==> src/rtl/wb_grf_commit_if.sv <==
// WB-stage write-back bus feeding the register-file commit block.
// The master side is the WB pipeline register; the slave side is the GRF.
interface wb_grf_commit_if;
    logic        RegWrite_W;
    logic [1:0]  Mem2Reg_W;
    logic [4:0]  WRegAdd_W;
    logic [31:0] result_W;
    logic [31:0] memdata_W;
    logic [31:0] PC8_W;
    logic [31:0] PC_W;

    modport master (
        output RegWrite_W,
        output Mem2Reg_W,
        output WRegAdd_W,
        output result_W,
        output memdata_W,
        output PC8_W,
        output PC_W
    );

    modport slave (
        input RegWrite_W,
        input Mem2Reg_W,
        input WRegAdd_W,
        input result_W,
        input memdata_W,
        input PC8_W,
        input PC_W
    );
endinterface

==> src/rtl/wb_grf_commit.sv <==
// WB-stage commit into the 32x32 GPR file, with same-cycle write-through
// bypass on both ID read ports plus a commit counter and last-commit trace.
module wb_grf_commit #(
    parameter logic [31:0] RESET_PC = 32'h0000_3000,
    parameter int unsigned CNT_W    = 32
) (
    input  logic              clk,
    input  logic              reset,
    wb_grf_commit_if.slave    wb,
    input  logic [4:0]        RA1_D,
    input  logic [4:0]        RA2_D,
    output logic [31:0]       RD1_D,
    output logic [31:0]       RD2_D,
    output logic [CNT_W-1:0]  commit_cnt,
    output logic [31:0]       last_pc,
    output logic [4:0]        last_addr,
    output logic [31:0]       last_data,
    output logic              bad_sel
);

    logic [31:0] wd;
    logic        we;
    logic        sel_reserved;
    logic [31:0] gpr [32];

    always_comb begin
        wd = '0;
        case (wb.Mem2Reg_W)
            2'd0:    wd = wb.result_W;
            2'd1:    wd = wb.memdata_W;
            2'd2:    wd = wb.PC8_W;
            default: wd = '0;
        endcase
    end

    assign sel_reserved = (wb.Mem2Reg_W == 2'd3);
    assign we = wb.RegWrite_W && (wb.WRegAdd_W != 5'd0) && !sel_reserved;

    // Entry 0 is only ever cleared, so it stays a constant zero.
    always_ff @(posedge clk or posedge reset) begin
        if (reset) begin
            for (int unsigned i = 0; i < 32; i++) begin
                gpr[i] <= '0;
            end
        end else if (we) begin
            gpr[wb.WRegAdd_W] <= wd;
        end
    end

    always_ff @(posedge clk or posedge reset) begin
        if (reset) begin
            commit_cnt <= '0;
            last_pc    <= RESET_PC;
            last_addr  <= '0;
            last_data  <= '0;
            bad_sel    <= 1'b0;
        end else begin
            if (we) begin
                commit_cnt <= commit_cnt + CNT_W'(1);
                last_pc    <= wb.PC_W;
                last_addr  <= wb.WRegAdd_W;
                last_data  <= wd;
            end
            if (wb.RegWrite_W && sel_reserved) begin
                bad_sel <= 1'b1;
            end
        end
    end

    // Reset also gates the bypass so nothing leaks through while held.
    always_comb begin
        RD1_D = gpr[RA1_D];
        if (reset || (RA1_D == 5'd0)) begin
            RD1_D = '0;
        end else if (we && (RA1_D == wb.WRegAdd_W)) begin
            RD1_D = wd;
        end
    end

    always_comb begin
        RD2_D = gpr[RA2_D];
        if (reset || (RA2_D == 5'd0)) begin
            RD2_D = '0;
        end else if (we && (RA2_D == wb.WRegAdd_W)) begin
            RD2_D = wd;
        end
    end

endmodule

==> src/flat_wrapper.sv <==
// flat-port wrapper written by rule: the top's interface ports become plain ports
module wb_grf_commit_flat 
#(
    parameter logic [31:0] RESET_PC = 32'h0000_3000,
    parameter int unsigned CNT_W    = 32
)
  (clk, reset, RA1_D, RA2_D, RD1_D, RD2_D, commit_cnt, last_pc, last_addr, last_data, bad_sel, wb_RegWrite_W, wb_Mem2Reg_W, wb_WRegAdd_W, wb_result_W, wb_memdata_W, wb_PC8_W, wb_PC_W);
  wb_grf_commit_if wb_i ();
  input  logic clk;
  input  logic reset;
  input  logic [4:0] RA1_D;
  input  logic [4:0] RA2_D;
  output logic [31:0] RD1_D;
  output logic [31:0] RD2_D;
  output logic [CNT_W-1:0] commit_cnt;
  output logic [31:0] last_pc;
  output logic [4:0] last_addr;
  output logic [31:0] last_data;
  output logic bad_sel;
  input wire logic [$bits(wb_i.RegWrite_W)-1:0] wb_RegWrite_W;
  input wire logic [$bits(wb_i.Mem2Reg_W)-1:0] wb_Mem2Reg_W;
  input wire logic [$bits(wb_i.WRegAdd_W)-1:0] wb_WRegAdd_W;
  input wire logic [$bits(wb_i.result_W)-1:0] wb_result_W;
  input wire logic [$bits(wb_i.memdata_W)-1:0] wb_memdata_W;
  input wire logic [$bits(wb_i.PC8_W)-1:0] wb_PC8_W;
  input wire logic [$bits(wb_i.PC_W)-1:0] wb_PC_W;
  assign wb_i.RegWrite_W = wb_RegWrite_W;
  assign wb_i.Mem2Reg_W = wb_Mem2Reg_W;
  assign wb_i.WRegAdd_W = wb_WRegAdd_W;
  assign wb_i.result_W = wb_result_W;
  assign wb_i.memdata_W = wb_memdata_W;
  assign wb_i.PC8_W = wb_PC8_W;
  assign wb_i.PC_W = wb_PC_W;
  wb_grf_commit #(.RESET_PC(RESET_PC), .CNT_W(CNT_W)) u_core (.clk(clk), .reset(reset), .wb(wb_i), .RA1_D(RA1_D), .RA2_D(RA2_D), .RD1_D(RD1_D), .RD2_D(RD2_D), .commit_cnt(commit_cnt), .last_pc(last_pc), .last_addr(last_addr), .last_data(last_data), .bad_sel(bad_sel));
endmodule
==> config.mk <==
export PLATFORM = asap7
export DESIGN_NAME = wb_grf_commit_flat
export DESIGN_NICKNAME = d
export VERILOG_FILES = /design/src/rtl/wb_grf_commit_if.sv /design/src/rtl/wb_grf_commit.sv /design/src/flat_wrapper.sv
export SDC_FILE = /design/constraint.sdc
export NUM_CORES = 2
export LEC_CHECK = 0
export BUFFER_PORTS_ARGS = -buffer_cell BUFx4_ASAP7_75t_R
export CORE_MARGIN = 2
export CORE_UTILIZATION = 25
export CORNER = BC
export CTS_CLUSTER_DIAMETER = 50
export DETAILED_ROUTE_END_ITERATION = 16
export HOLD_SLACK_MARGIN = 10.0
export PLACE_DENSITY = 0.4
export SLEW_MARGIN = 10
export SYNTH_ARGS = -nofsm -noshare
export SYNTH_HDL_FRONTEND = slang
export SYNTH_SLANG_ARGS = --single-unit
==> constraint.sdc <==
# times in ps, capacitances in fF
create_clock -name clk -period 4020 [get_ports clk]
set_input_delay 201 -clock clk [delete_from_list [all_inputs] [get_ports clk]]
set_output_delay 201 -clock clk [all_outputs]
set_load 1 [all_outputs]
After elaboration in Yosys (flattened, before gate mapping)
Cells that the tools add are included.
- muxes and demuxes: 14
- reduce and logical (&&, ||, !) cells: 13
- bitwise gates (word level): 3
- add/subtract/negate cells: 1
- equal/unequal tests: 5
- magnitude comparators: 4
- operators with widths (cell ; count):
    $bwmux W1024 ; 1
    $bmux W32 S5 ; 2
    $mux W32 ; 9
    $demux W32 S5 ; 1
    $pmux W32 S3 ; 1
    $add A32 B1 Y32 const B ; 1
    $ge A6 B6 Y1 const B ; 3
    $not A5 Y6 ; 3
    $eq A5 B5 Y1 ; 2
    $logic_not A5 Y1 ; 2
    $logic_and A1 B1 Y1 ; 6
    $lt A6 B1 Y1 const B ; 1
    $reduce_bool A5 Y1 ; 1
    $eq A2 B2 Y1 const B ; 2
    $eq A2 B1 Y1 const B ; 1
    $logic_not A2 Y1 ; 1
    $logic_or A1 B1 Y1 ; 2
    $logic_not A1 Y1 ; 1
- bits of input ports: 148
- register bits after elaboration: 1126
- logic and storage cells: 77
- output and inout bits: 166

Longest topological paths before layout
- depth after elaboration: 6
- mapped depth: 10
- depth with buffers taken out: 6

Least setup slack after synthesis
No wires, ideal clock.
- kind: in2out
- start: input reset
- end: output RD1_D[31]
- buffers on the path: 1
- stages on the path: 6
- required time: 3819.0 ps
- path slack: 989.5 ps
- arrival: 2829.5 ps
- cells stage by stage: INVx1 > OA21x2 > AND3x1 > BUFx2 > AO32x1 > OR2x2
- longest elaborated chain between the ends: 2
- ends and longest elaborated chain (element ; line ; RTL):
    start, declared ; flat_wrapper.sv:10 ; input logic reset;
    $logic_or A1 B1 Y1 ; wb_grf_commit.sv:73 ; if (reset || (RA1_D == 5'd0)) begin
    $mux W32 ; wb_grf_commit.sv:73 ;
    end, declared ; flat_wrapper.sv:13 ; output logic [31:0] RD1_D;
Every way passes these cells.

Worst setup path in the final report
- start: input RA1_D[0]
- end: output RD1_D[18]
- longest elaborated chain between the ends: 6
- elaborated cells between the ends (all ways): 10
- classes of those cells: eq/ne (1); mux (5); bitwise (1); reduce/logical (3)
- ends and longest elaborated chain (element ; line ; RTL):
    start, declared ; flat_wrapper.sv:11 ; input logic [4:0] RA1_D;
    $not A5 Y6 (implied by the code) ; wb_grf_commit.sv:72 ; RD1_D = gpr[RA1_D];
    $bmux W32 S5 ; wb_grf_commit.sv:72 ;
    $mux W32 (implied by the code) (2 in series) ; wb_grf_commit.sv:72 ;
    $mux W32 ; wb_grf_commit.sv:75 ; end else if (we && (RA1_D == wb.WRegAdd_W)) begin
    $mux W32 (*) ; wb_grf_commit.sv:73 ;
Mark *: on every way between the ends. The rest lies on a longest branch, timed or not. The select of a mux whose other input is x is not followed.

==> key figures <==
Status
  – Status: finished, violations left
  – Violated checks: max-slew violations

Final layout
  – # diodes: 0
  – Sequential Area: 414.7 sq um
  – # nets final: 8667
  – Layout fillers: 18400
  – Area Overhead vs Synth: 10.00%
  – Final instance area: 0.001114 sq mm
  – Layout cell share with drive strength beyond 1: 36.01%
  – Multi-input gate area: 511.5 sq um

Synth
  – Synth Area per Inst: 0.1325 sq um
  – Async SR Flop Fraction: 100.0%
  – Yosys reg bits: 1094
  – Ys flop type: DFFASRHQNx1
  – YS warnings: 1
  – Top-area cell type share of the netlist area: 40.95%
  – Count leader, synth: NAND2x1
  – Synth area leaders: DFFASRHQNx1 41%, OA21x2 13%, NAND2x1 12%, OA211x2 9.1%, AO21x1 5.7%
  – Cells after Synth: 7642
  – Commonest cells in the netlist: 1368 x NAND2x1, 1299 x OA21x2, 1094 x DFFASRHQNx1, 789 x OA211x2, 660 x AO21x1
  – Unique cell type count in the Yosys netlist: 37
  – Post-Syn Area: 0.001013 sq mm
  – Top cell type by total area after synthesis: DFFASRHQNx1
  – Post-synthesis sequential area ratio: 40.95%

Pwr
  – Total Power: 1.517 mW
  – Power Dens Cells: 1362 mW/mm^2
  – Pleak: 594.8 nW
  – Max rail drop VDD: 608.0 uV

Timing
  – Setup violations, final: 0
  – Min cycle time layout: 883.4 ps
  – RSZ-0062 raised after global routing: false
  – Tcrit/Tclk final: 21.98%
  – Slew @ Worst Pin: 325.9 ps
  – Setup TNS: 0 ps
  – Skew final: 5.219 ps
  – Rel. slew slack: -1.830%
  – Fin. Hold Viols: 0
  – Fmax: 1132 MHz
  – Max Slew Vio Count: 16

Global routing
  – First-pass GRT wire length: 57670 microns
  – Gr usage total: 11.06%
  – Pin count of the biggest net entering global routing: 117
  – Vias in the first global route: 68700
  – GRT overflow: 0

Job
  – Max-cap violations: 0

Critical path
  – Crit end category: output port
  – R2r setup slk: 3763 ps
  – Critical Path Fanout Max: 107
  – WP data arrival: 682 ps
  – Critical Path Start: RA1_D[0]
  – Crit path kind: primary input to output port
  – Critical Path RT: 3819 ps
  – FF-to-FF Start: u_core.commit_cnt[6]
  – Critical Path Source Type: primary input

CTS
  – Clock Pin Slew Worst Setup and Hold Paths: 14 ps
  – Worst skew pair latency: 103 ps
  – Hold-fix buffers at CTS: 0
  – CTS Buffer Depth: 4
  – H-tree levels: 3
  – CTS tree: done
  – Clock sink total: 1094
  – Root buf cell: BUFx16f
  – CTS buffer count: 74
  – # resized after CTS: 0
  – Setup bufs post-CTS: 0

Detailed routing
  – WL per Instance: 4.768 microns
  – # DRC: 0
  – Via count: 85690
  – Routed vias/inst: 9.240
  – Routed Wire Length: 44210 microns
  – Post-route ant nets: 0
  – Detailed Routing Iterations Pass 1: 5
  – Initial DRC Count: 2278

Floorplan
  – Starting Density: 25.11%
  – Die area: 0.004576 sq mm
  – Die Wd: 67.65 microns
  – Chip Height: 67.65 microns
  – # rows: 235
  – Core area: 0.004033 sq mm
  – Number of top-level pins: 314

Min path
  – Hold WC Path Type: flip-flop to flip-flop
  – Hold Startpoint: u_core.bad_sel

Placed design
  – DP HPWL: 25740 microns
  – PortBufs: 313
  – Post-DP Area: 0.001073 sq mm
  – RePlAce Congestion: 0.5800
==> placed cells by master, fill, tap and decap left out, types with 50 or more instances in the layout <==
cell	count
AND2x2	146
AOI211x1	65
TIEHIx1	1094
OA211x2	789
AO221x1	61
OR4x1	145
AO21x1	660
OA21x2	1299
BUFx4	310
AND3x1	63
DFFASRHQNx1	1094
INVx1	653
BUFx24	68
AO32x1	50
OR3x1	71
NAND2x1	1347
OR2x2	141
NOR2x1	66
BUFx3	137
==> layout make-up <==
class | instances | area share (%)
Inverter | 660 | 2.615
Sequential cell | 1094 | 37.23
Clock inverter | 6 | 0.04842
Clock buffer | 117 | 3.502
Multi-Input combinational cell | 5108 | 45.91
Tie cell | 1094 | 4.295
Timing Repair Buffer | 487 | 4.549
Tap cell | 707 | 1.851
==> power by group <==
part,switching [mW],internal (mW),total (mW)
Combinational,0.219,0.266,0.485
Clock,0.168,0.287,0.455
Sequential,0.0804,0.496,0.577
==> metal layers <==
layer	up-vias	track usage [%]	wire (microns)
M4	602	2.905	4099
M7	-	0	0
M2	52210	25.74	17190
M1	26890	-	-
M6	0	0.03877	17
M5	4	1.851	1121
M3	5979	23.10	21780
==> sequential cells by signal, indices dropped and copies added, names as in the netlist <==
signal / flops
u_core.commit_cnt: 32
u_core.last_addr: 5
u_core.gpr: 992
u_core.last_pc: 32
u_core.bad_sel: 1
u_core.last_data: 32
==> logic make-up after synthesis <==
family | count (synthesis) | share of synthesized area (%)
other | 1 | 0.004319
XOR/XNOR | 38 | 0.6047
flip-flops | 1094 | 40.95
AND/OR/NAND/NOR | 2056 | 18.15
buffers and inverters | 1439 | 8.704
AO/OA/AOI/OAI | 3014 | 31.59
==> worst paths after layout <==
path                                              end  depth (start not counted)
worst min-delay path                   u_core.bad_sel                          1
worst max-delay path                        RD1_D[18]                         10
max in group asynchronous             u_core.gpr[442]                          6
worst min register to register         u_core.bad_sel                          1
min in group asynchronous             u_core.gpr[975]                          2
worst max register to register  u_core.commit_cnt[24]                          5
==> metrics by stage <==
step	setup WS [ps]	hold WS (ps)	cells	utilization (%)
floorplan	989.5	35.78	8735	-
global placement	3184	43.47	9144	26.60
detailed placement	3181	43.78	9144	26.60
CTS	3181	44.06	9267	27.58
global route	3130	45.22	9273	27.62
finish	3137	43.24	9273	27.62
==> critical path, cell delays in order <==
cell	delay (ps)
BUFx12	17
BUFx3	35
BUFx6f	59
BUFx3	75
OA211x2	45
OA21x2	19
OR4x1	25
AND3x1	14
AO221x1	28
BUFx4	23
(Power assumes the default switching activity.)
